===== src/rtl/mem_stage_ctrl.sv =====
// MEM side of the MEM/WB pipeline latch: issues the data-cache access for the
// EX/MEM operation, holds it until dhit, and commits the writeback fields on advance.
module mem_stage_ctrl #(
  parameter int CNT_W  = 16,
  parameter int WORD_W = 32,
  parameter int REG_W  = 5,
  parameter int OP_W   = 6,
  parameter int MTR_W  = 2
) (
  input  logic              CLK,
  input  logic              RST,
  input  logic              ex_valid,
  input  logic [OP_W-1:0]   ex_opfunc,
  input  logic [MTR_W-1:0]  ex_MemtoReg,
  input  logic              ex_RegWEN,
  input  logic              ex_dREN,
  input  logic              ex_dWEN,
  input  logic              ex_equal,
  input  logic              ex_halt,
  input  logic [REG_W-1:0]  ex_rd,
  input  logic [WORD_W-1:0] ex_portB,
  input  logic [WORD_W-1:0] ex_npc,
  input  logic [WORD_W-1:0] ex_ALUOut,
  input  logic              ihit,
  input  logic              dhit,
  input  logic [WORD_W-1:0] dmemload,
  input  logic              flush,
  output logic              dmemREN,
  output logic              dmemWEN,
  output logic [WORD_W-1:0] dmemaddr,
  output logic [WORD_W-1:0] dmemstore,
  output logic              mem_stall,
  output logic [OP_W-1:0]   wb_opfunc,
  output logic [MTR_W-1:0]  wb_MemtoReg,
  output logic              wb_RegWEN,
  output logic              wb_equal,
  output logic              wb_halt,
  output logic [REG_W-1:0]  wb_rd,
  output logic [WORD_W-1:0] wb_portB,
  output logic [WORD_W-1:0] wb_npc,
  output logic [WORD_W-1:0] wb_ALUOut,
  output logic [WORD_W-1:0] wb_load,
  output logic [CNT_W-1:0]  stall_cnt
);

  typedef enum logic [1:0] {IDLE, ACCESS, HOLD} state_t;

  state_t             state;
  logic               halted;
  logic [WORD_W-1:0]  load_q;
  logic               is_mem;
  logic               req;
  logic               advance;
  logic               bubble;
  logic [WORD_W-1:0]  load_val;

  assign is_mem = ex_valid & (ex_dREN | ex_dWEN) & ~halted;
  // Gating with RST drops an in-flight request the moment reset asserts.
  assign req    = ~RST & (((state == IDLE) & is_mem) | (state == ACCESS));

  // A simultaneous read and write is treated as a store.
  assign dmemWEN   = req & ex_dWEN;
  assign dmemREN   = req & ex_dREN & ~ex_dWEN;
  assign dmemaddr  = req ? ex_ALUOut : '0;
  assign dmemstore = req ? ex_portB  : '0;
  assign mem_stall = req & ~dhit;

  assign advance  = ihit & ~mem_stall;
  assign bubble   = flush | ~ex_valid | halted;
  assign load_val = (state == HOLD) ? load_q : dmemload;

  always_ff @(posedge CLK or posedge RST) begin
    if (RST) begin
      state       <= IDLE;
      halted      <= 1'b0;
      load_q      <= '0;
      stall_cnt   <= '0;
      wb_opfunc   <= '0;
      wb_MemtoReg <= '0;
      wb_RegWEN   <= 1'b0;
      wb_equal    <= 1'b0;
      wb_halt     <= 1'b0;
      wb_rd       <= '0;
      wb_portB    <= '0;
      wb_npc      <= '0;
      wb_ALUOut   <= '0;
      wb_load     <= '0;
    end else begin
      if (mem_stall && (stall_cnt != {CNT_W{1'b1}}))
        stall_cnt <= stall_cnt + 1'b1;

      case (state)
        IDLE: begin
          if (is_mem && !dhit) begin
            state <= ACCESS;
          end else if (is_mem && dhit && !ihit) begin
            state  <= HOLD;
            load_q <= dmemload;
          end
        end
        ACCESS: begin
          if (dhit) begin
            load_q <= dmemload;
            state  <= ihit ? IDLE : HOLD;
          end
        end
        HOLD: begin
          if (ihit)
            state <= IDLE;
        end
        default: state <= IDLE;
      endcase

      if (advance) begin
        if (bubble) begin
          wb_opfunc   <= '0;
          wb_MemtoReg <= '0;
          wb_RegWEN   <= 1'b0;
          wb_equal    <= 1'b0;
          // Once halted, wb_halt stays asserted across the trailing bubbles.
          wb_halt     <= halted;
          wb_rd       <= '0;
          wb_portB    <= '0;
          wb_npc      <= '0;
          wb_ALUOut   <= '0;
          wb_load     <= '0;
        end else begin
          wb_opfunc   <= ex_opfunc;
          wb_MemtoReg <= ex_MemtoReg;
          wb_RegWEN   <= ex_RegWEN;
          wb_equal    <= ex_equal;
          wb_halt     <= ex_halt;
          wb_rd       <= ex_rd;
          wb_portB    <= ex_portB;
          wb_npc      <= ex_npc;
          wb_ALUOut   <= ex_ALUOut;
          wb_load     <= (ex_dREN & ~ex_dWEN) ? load_val : '0;
          if (ex_halt)
            halted <= 1'b1;
        end
      end
    end
  end

endmodule


===== config.mk =====
export PLATFORM = asap7
export DESIGN_NAME = mem_stage_ctrl
export DESIGN_NICKNAME = d
export VERILOG_FILES = /design/src/rtl/mem_stage_ctrl.sv
export SDC_FILE = /design/constraint.sdc
export NUM_CORES = 1
export LEC_CHECK = 0
export ABC_AREA = 1
export BUFFER_PORTS_ARGS = -buffer_cell BUFx2_ASAP7_75t_R
export CAP_MARGIN = 20
export CORE_MARGIN = 1
export CORE_UTILIZATION = 50
export CORNER = TC
export CTS_CLUSTER_SIZE = 25
export DETAILED_ROUTE_END_ITERATION = 10
export GPL_TIMING_DRIVEN = 0
export HOLD_SLACK_MARGIN = 2.0
export MAX_ROUTING_LAYER = M5
export PLACE_DENSITY = 0.85
export SYNTH_ARGS = -nofsm -noshare
export SYNTH_HDL_FRONTEND = slang
export SYNTH_SLANG_ARGS = --single-unit
export TNS_END_PERCENT = 100

===== constraint.sdc =====
# times in ps, capacitances in fF
create_clock -name CLK -period 830 [get_ports CLK]
set_clock_uncertainty 5 [all_clocks]
set_input_delay 41.5 -clock CLK [delete_from_list [all_inputs] [get_ports CLK]]
set_output_delay 41.5 -clock CLK [all_outputs]
set_load 2 [all_outputs]

After elaboration in Yosys (flattened, before gate mapping) --
Cells that the tools add are included.
Word-level totals: bits in registers 195, output and inout port bits 227, logic and storage cells 79, bits in writable memories 0, memories kept 0, latch bits 0, memory bits (read-only) 0, bits of input ports 152
Cells by class: bitwise logic cells 21, shift-type cells 0, mux-type cells 24, div/mod/pow operators 0, $mul 0, add/subtract/negate cells 1, reduce and logical (&&, ||, !) cells 11, order comparisons 0, equal/unequal tests 8
Operators with widths (count):
- $mux 32 | 11
- $pmux 32 s2 | 1
- $add 16x1->16 const B | 1
- $ne 16x16->1 const B | 1
- $mux 2 | 6
- $and 1x1->1 | 10
- $not 1->1 | 7
- $mux 6 | 1
- $ne 2x2->1 const B | 3
- $pmux 2 s3 | 1
- $reduce_and 3->1 | 2
- $mux 5 | 1
- $logic_and 1x1->1 | 4
- $or 1x1->1 | 4
- $reduce_and 4->1 | 1
- $mux 1 | 3
- $ne 3x1->1 const B | 1
- $eq 2x1->1 const B | 1
- $eq 2x2->1 const B | 1
- $logic_not 1->1 | 2
- $logic_not 2->1 | 1
- $ne 2x1->1 const B | 1
- $reduce_bool 2->1 | 1

Longest topological paths before layout --
Gate-level depths: netlist of run 1.
word-level depth 10, mapped depth 9

Least setup slack after synthesis of run 1 --
No wires, ideal clock.
path type register to register, from register stall_cnt[11], to register stall_cnt[12], path slack 543.4 ps, stages on the path, launching flop included 10, period minus slack after synthesis 286.6 ps, arrival time 257.5 ps, data required time 801.0 ps, cell sequence DFFASRHQNx1 NOR2x1 NAND2x1 NOR2x1 NAND2x2 INVx2 NOR2x2 BUFx3 INVx2 OAI21x1
On the way: word-level cells in the longest chain between the ends 2
RTL lines:
- start: declaration | line 43 | output logic [CNT_W-1:0] stall_cnt
- start signal: assignment | line 90 | stall_cnt <= stall_cnt + 1'b1;
- parallel branches: the longest is 2 deep, another holds $add 16x1->16
Parallel ways; which one is timed is not known. A chain may end at the register's enable or synchronous reset.

Worst setup path in the final report of run 1 --
from register state[1], to output port dmemaddr[17]
On the way: word-level cells in the longest chain between the ends 5
RTL lines:
- start: declaration | line 48 | state_t state;
- start signal: assignment | line 104 | state <= ihit ? IDLE : HOLD;
- $logic_not 2->1 | line 59 | assign req = ~RST & (((state == IDLE) & is_mem) | (state == ACCESS));
- $and 1x1->1 | line 59
- $or 1x1->1 * | line 59
- $and 1x1->1 * | line 59
- $mux 32 * | line 64 | assign dmemaddr = req ? ex_ALUOut : '0;
- end: declaration | line 30 | output logic [WORD_W-1:0] dmemaddr,
Every way passes the cells marked *; elsewhere a longest branch is shown, timed or not.

==> results of run 1 <==
[per-layer routing]
metal	wire [um]	up-vias	part of all wire (%)
M7	0	-	0
M6	0	0	0
M5	212	0	4.8
M4	634	248	14
M3	2204	1204	50
M2	1377	7134	31
M1	-	5002	-
[metrics by stage]
stage               setup slack [ps]  total power [mW]  cell area (um2)  utilization (%)
finish                         425.8            0.9058            218.1            70.39
global route                   412.9            0.9319            218.1            70.39
CTS                            426.6            0.9000            216.5            69.88
detailed placement             504.1            0.6538            197.6            63.76
global placement               81.61            0.6467            196.2            63.33
floorplan                      249.6            0.5642            164.9                -
[how the worst max path moves through the flow]
stage	end	depth (start not counted)
final	dmemaddr[17]	6
after global routing	dmemaddr[29]	6
after CTS	dmemaddr[29]	6
after detailed placement	wb_npc[29]	7
after global placement	wb_npc[0]	2
after floorplan	halted	1
[cells by family (layout without fill, tap and decap cells)]
group / Yosys count / count (layout) / synth area share [%]
AO/OA/AOI/OAI: 230 / 230 / 15.71
flip-flops: 195 / 195 / 47.26
XOR/XNOR: 13 / 13 / 1.333
other: 1 / 195 / 0.02796
buffers and inverters: 259 / 868 / 10.42
AND/OR/NAND/NOR: 439 / 439 / 25.25
[state kept, by name, indices dropped and copies added (netlist names), 5 cells and up]
register,flops
wb_portB,32
wb_ALUOut,32
wb_npc,32
wb_load,32
wb_opfunc,6
stall_cnt,16
load_q,32
wb_rd,5
[cell type report]
cell class	instances	area, um2	share of cell area, %
Tie cell	195	8.529	3.910
Timing Repair Buffer	577	43.16	19.78
Buffer	86	8.661	3.970
Sequential cell	195	73.92	33.89
Multi-Input combinational cell	682	66.15	30.32
Clock buffer	18	3.572	1.637
Tap cell	130	3.791	1.738
Inverter	173	7.684	3.522
Clock inverter	14	2.683	1.230
[power by group]
group	internal, mW	switching (mW)	leakage [nW]
Sequential	0.266	0.0379	30.2
Clock	0.102	0.119	7.48
Combinational	0.173	0.208	135
[cell usage in the layout (no fill, tap or decap)]
cell	instances
BUFx2	640
DFFASRHQNx1	195
TIEHIx1	195
AND3x1	180
INVx1	168
NOR2x1	115
AND2x2	112
AO21x1	104
AO21x2	80
AOI211x1	33
BUFx10	17
NAND2x1	13
XOR2x2	13
BUFx12f	12
NOR2x2	9
BUFx3	8
OAI21x1	6
NAND3x1	4
CKINVDCx6p67	4
NAND2x2	3
INVx2	3
INVx3	3
OA21x2	3
INVx4	3
INVx6	3
BUFx24	3
AOI22x1	2
INVx8	2
OR4x1	1
OA211x2	1
NOR3x1	1
AOI21x1	1
AND4x1	1
BUFx4	1
CKINVDCx8	1
[worst max-delay path, cell delays in order (launching register included)]
cell	delay, ps
DFFASRHQNx1	73
INVx2	24
NOR2x2	20
BUFx2	44
BUFx2	49
AND3x1	32
BUFx2	23
==> results.md, run 1 <==
* Status: completed
* Critical Path AT at 358 ps
* Top cells by area, synth: DFFASRHQNx1, AND3x1, NOR2x1
* Clock Sinks at 195
* Critical Path Start Type: flip-flop
* Synth warnings at 1
* # fillers at 1421
* Hpwl dp at roughly 3.2 mm
* Count leader, synth: DFFASRHQNx1
* Peak supply drop at 1730 uV
* Clk root buf: BUFx4
* Worst reg-to-reg setup slack at 498 ps
* Synthesized netlist cell count at 1137
* Share of post-route cells with drive strength above 1 at 47.47%
* Final Wtd Congestion at 0.6706
* Worst slew pin tran at 124.3 ps
* Max-slew violations at 0
* Max H-tree Level at 4
* Fin Setup TNS at 0 ps
* Final setup viols at 0
* Largest net degree at the start of global routing at between 50 and 60
* Fmax at about 2500 MHz
* Total CTS buffers at 17
* Post-synthesis async set-or-reset flop share at 100.0%
* Yosys cell types at 27
* Setup bufs post-CTS at 0
* MaxCap Viol Count at 0
* Hold Violations, Final at 0
* Tightest Hold Check Type: input port to flip-flop
* GR Util All Layers at 17.53%
* Min-Delay Startpoint: dmemload[2]
* Starting density of the core at about 50%
* I/O pin total at ~380
* Initial DRC Count at roughly 350
* First-pass GRT wire length at 6.640 mm
* Drt total wl at ~4.4 mm
* Core outline area at 309.9 um2
* Total grt overflow at 0
* Slew HR at 61.16%
* Worst r2r dst: wb_portB[27]
* Ys flop type: DFFASRHQNx1
* CTS tree: done
* DR WL/cell at 2.139 um
* Critical path launch point: state[1]
* Pwr/cell area at 4152 mW/mm2
* Syn_area_per_cell at 0.1376 um2
* M3 Usage GRT at between 20% and 30%
* Worst hold endpoint: wb_load[2]
* Buffers on Ports at 378
* Share of the synthesized area in the top cell type at 47.26%
* Post-Layout Cell Count at 2070
* Inserted Diodes at 0
* First-pass iteration count of the detailed router at 4
* RSZ-0062 raised after global routing: no
* Vias per cell at 6.564
* Count of standard-cell rows at 65
* CP Data Required Time at 784 ps
* Post-DRT Antenna Nets at 0
* Sequential share of the synthesized area at 47.26%
* Cts repair resizes at 0
* Worst hold stages at 5
* Nets at 2079
* Residual DRC at 0
* Post-Syn Area at 156.4 um2
* Clk buf depth at 2
* #FFs+latches synth at 195
* Syn-to-layout area delta at 39.47%
* Register clock-pin slew on the reported worst setup and hold paths at around 22 ps
* Vias in the first global route at 12780
* Worst skew pair latency at 89 ps
* Origin of the critical flop-to-flop path: state[1]
* Commonest cells post-synth: DFFASRHQNx1, AND3x1, INVx1
* Leak at 172.3 nW
* Via count at 13590
* M4 global-route usage at 4.075%
* Worst reg2reg path depth at 7
* Crit end category: output pin
* Largest fanout on the critical path at 10
* WS Path Type: flip-flop to output pin
* # placed instances at 1842
* Yosys top cell by area: DFFASRHQNx1
* Min Tclk post-route at 404.2 ps
* M2 Usage GRT at slightly below 30%
* CTS hold repair buffers at 174
* Crit share post-route at slightly below 50%
* Total die area at 387.5 um2
* Busiest grt layer: M2
* Die H at around 20 um
* Die X at 19.69 um
* WHS at 4.286 ps
No activity file was read; power rests on OpenSTA's default activity.
==> run 2, diff against run 1 <==
Settings changed: ABC_AREA 1 to 0, CORE_UTILIZATION 50 to 47.
Clock period 830 ps to 330 ps, I/O delays scaled along.
==> run 2 against run 1 <==
The run now ends with negative setup slack unresolved. Combinational power shrank 36%. Largest power group is now the clock network. Sequential cell count unchanged. Setup slack lost 490 ps. Sequential power grew 38%. Critical endpoint is now wb_npc[28]. Count of clock-buffer cells in the layout stayed put. Cell count is 8.4% higher. Largest cell class is now non-clock buffers.
==> results.md, run 2 <==
* Status: finished, violations left
* Violated checks: negative setup slack
* Worst slew pin tran at 129.3 ps
* Final setup viols at 224
* Commonest non-fill, non-tap cells in the layout: BUFx2, DFFASRHQNx1, TIEHIx1
* Top Family by Delay on Critical Path: buffers and inverters
* Synthesized netlist cell count at ~980
* Hold Violations, Final at 0
* Total grt overflow at 0
* Initial DRC Count at 511
* Sequential share of the synthesized area at 54.14%
* Origin of the critical flop-to-flop path: halted
* Tightest Hold Check Type: input port to flip-flop
* Count leader, synth: DFFASRHQNx1
* Post-Syn Area at 136.5 um2
* Fin worst setup slack at -60.82 ps
* Ys flop type: DFFASRHQNx1
* Commonest cells post-synth: DFFASRHQNx1, AO21x1, INVx1
* Die H at 19.04 um
* Nets at 2259
* CP bufs+invs at 5
* Clock Sinks at just under 200
* M2 Usage GRT at a little over a third
* Crit end category: flip-flop
* Share of post-route cells with drive strength above 1 at between 50% and 60%
* RSZ-0062 raised after global routing: yes
* Clk root buf: BUFx4
* First-pass iteration count of the detailed router at 4
* Yosys cell types at 25
* Hpwl dp at about 2.9 mm
* M4 global-route usage at ~6%
* Crit share post-route at 118.4%
* Leak at 244.7 nW
* Share of the synthesized area in the top cell type at 54.14%
* DR WL/cell at ~2.8 um
* Syn_area_per_cell at approximately 0.14 um2
* Post-synthesis async set-or-reset flop share at 100.0%
* Post-DRT Antenna Nets at 0
* Critical Path Start Type: flip-flop
* Starting density of the core at between 40% and 50%
* Critical path launch point: halted
* Pwr/cell area at about 5100 mW/mm2
* Largest net degree at the start of global routing at 70
* Cell mode on critical path: BUFx12f
* Fmax at around 2600 MHz
* Die X at between 15 and 20 um
* Critical Path AT at 453 ps
* Vias per cell at 7.182
* CP max-delay cell: DFFASRHQNx1
* Max-slew violations at 0
* Critical-path cell list: OA211x2, OAI21x1, BUFx3, OR3x1, BUFx6f, INVx6, NOR2x2, BUFx12f, BUFx12f, AND3x1, AO21x1
* Final Wtd Congestion at 0.6743
* Leading cell type in the layout, fill and taps excluded: BUFx2
* Post-Layout Cell Count at 2244
* Busiest grt layer: M3
* Via count at 16120
* # fillers at approximately 860
* I/O pin total at about 380
* Core outline area at 284.7 um2
* Slew HR at 59.59%
* M3 Usage GRT at between 30 and 40%
* Worst skew pair latency at 91 ps
* Drt total wl at between 6 and 7 mm
* Min-Delay Startpoint: ihit
* CTS tree: done
* Total CTS buffers at 17
* Syn-to-layout area delta at 75.31%
* Setup Slack @ Placement at -60.76 ps
* Slowest Stage Delay on Critical Path at 78 ps
* #FFs+latches synth at 195
* MaxCap Viol Count at 0
* Inserted Diodes at 0
* Total die area at 362.7 um2
* WS Path Type: flip-flop to flip-flop
* Yosys top cell by area: DFFASRHQNx1
* GR Util All Layers at ~22%
* Top cells by area, synth: DFFASRHQNx1, AO21x1, AND3x1
* Synth warnings at 1
* Largest fanout on the critical path at 8
* Fin Setup TNS at -10805 ps
* Vias in the first global route at ~14000
* Max H-tree Level at 4
* Min Tclk post-route at 390.8 ps
* Count of standard-cell rows at between 60 and 70
* CP Data Required Time at 392 ps
* Residual DRC at 0
* Buffers on Ports at about 380
* Peak supply drop at 3771 uV
* First-pass GRT wire length at 7.824 mm
* # placed instances at around 1700
* Register clock-pin slew on the reported worst setup and hold paths at 21 ps
* Clk buf depth at 2
==> run 2: cell types whose count changed in the layout (fill, tap and decap cells not counted), sizes merged, moves of 7 or more <==
cell / previous run / this run
AND2: 112 / 70
AND3: 180 / 115
AND4: 1 / 32
AO21: 184 / 175
AOI211: 33 / 0
BUF: 681 / 1006
NAND2: 16 / 66
NOR2: 124 / 5
OA21: 3 / 34
OR3: 0 / 7
OR4: 1 / 8
XNOR2: 0 / 8
XOR2: 13 / 0
==> run 2: metal layers <==
metal	vias up	share of wire, %	wire length, um
M7	-	0	0
M1	5202	-	-
M6	0	0	0
M5	0	7.6	471
M2	8201	26	1578
M4	414	17	1048
M3	2299	50	3090
==> run 2: worst paths after layout <==
path	end	cells after the start	slack, ps
setup reg to reg	wb_npc[28]	11	-61
min in group asynchronous	load_q[31]	6	12
max in group asynchronous	wb_npc[2]	6	241
hold reg to reg	wb_halt	1	60
setup / recovery	wb_npc[28]	11	-61
hold / removal	state[1]	5	6
==> run 2: where the power goes <==
part | switching, mW | internal (mW)
Combinational | 0.113 | 0.130
Sequential | 0 | 0.421
Clock | 0.311 | 0.255
Total | 0.424 | 0.806
==> run 2: cell families (layout without fill, tap and decap cells) <==
family                 after synthesis  count (layout)  synth area share (%)
buffers and inverters              242            1189                 9.557
other                                1             195               0.03203
XOR/XNOR                             8               8                0.9503
flip-flops                         195             195                 54.14
AND/OR/NAND/NOR                    309             311                 20.46
AO/OA/AOI/OAI                      222             222                 14.86
==> run 2: final cells by class <==
class / instances / area [um2] / area share (%)
plain buffers: 67 / 8.879 / 3.709
clock buffers: 18 / 3.572 / 1.492
clock inverters: 14 / 2.289 / 0.9563
inverters: 169 / 7.523 / 3.143
multi-input cells: 541 / 53.89 / 22.51
flip-flops and latches: 195 / 73.92 / 30.88
well taps: 124 / 3.616 / 1.511
tie cells: 195 / 8.529 / 3.563
repair buffers: 921 / 77.16 / 32.23
==> run 2: worst register-to-register path: stages (launching register included) <==
cell	delay [ps]
DFFASRHQNx1	78
OA211x2	54
OAI21x1	23
BUFx3	24
OR3x1	18
BUFx6f	20
INVx6	10
NOR2x2	23
BUFx12f	35
BUFx12f	30
AND3x1	26
AO21x1	22
==> run 2: timing repair <==
item | in CTS | in global routing
endpoints found under the hold margin | 239 | 119
endpoints found under the setup margin | 227 | 257
setup buffers | 28 | 16
pin swaps | 79 | 61
hold buffers | 353 | 125
gates cloned | 22 | 2
==> run 2: metrics by stage <==
step | power, mW | utilization, % | hold WS (ps) | instance area, um2
floorplan | 0.4880 | - | 8.588 | 145.4
global placement | 0.5338 | 62.00 | 31.07 | 176.5
detailed placement | 0.5369 | 62.32 | 30.95 | 177.5
CTS | 1.178 | 79.59 | -21.04 | 226.6
global route | 1.252 | 84.07 | 3.199 | 239.4
finish | 1.230 | 84.07 | 6.318 | 239.4
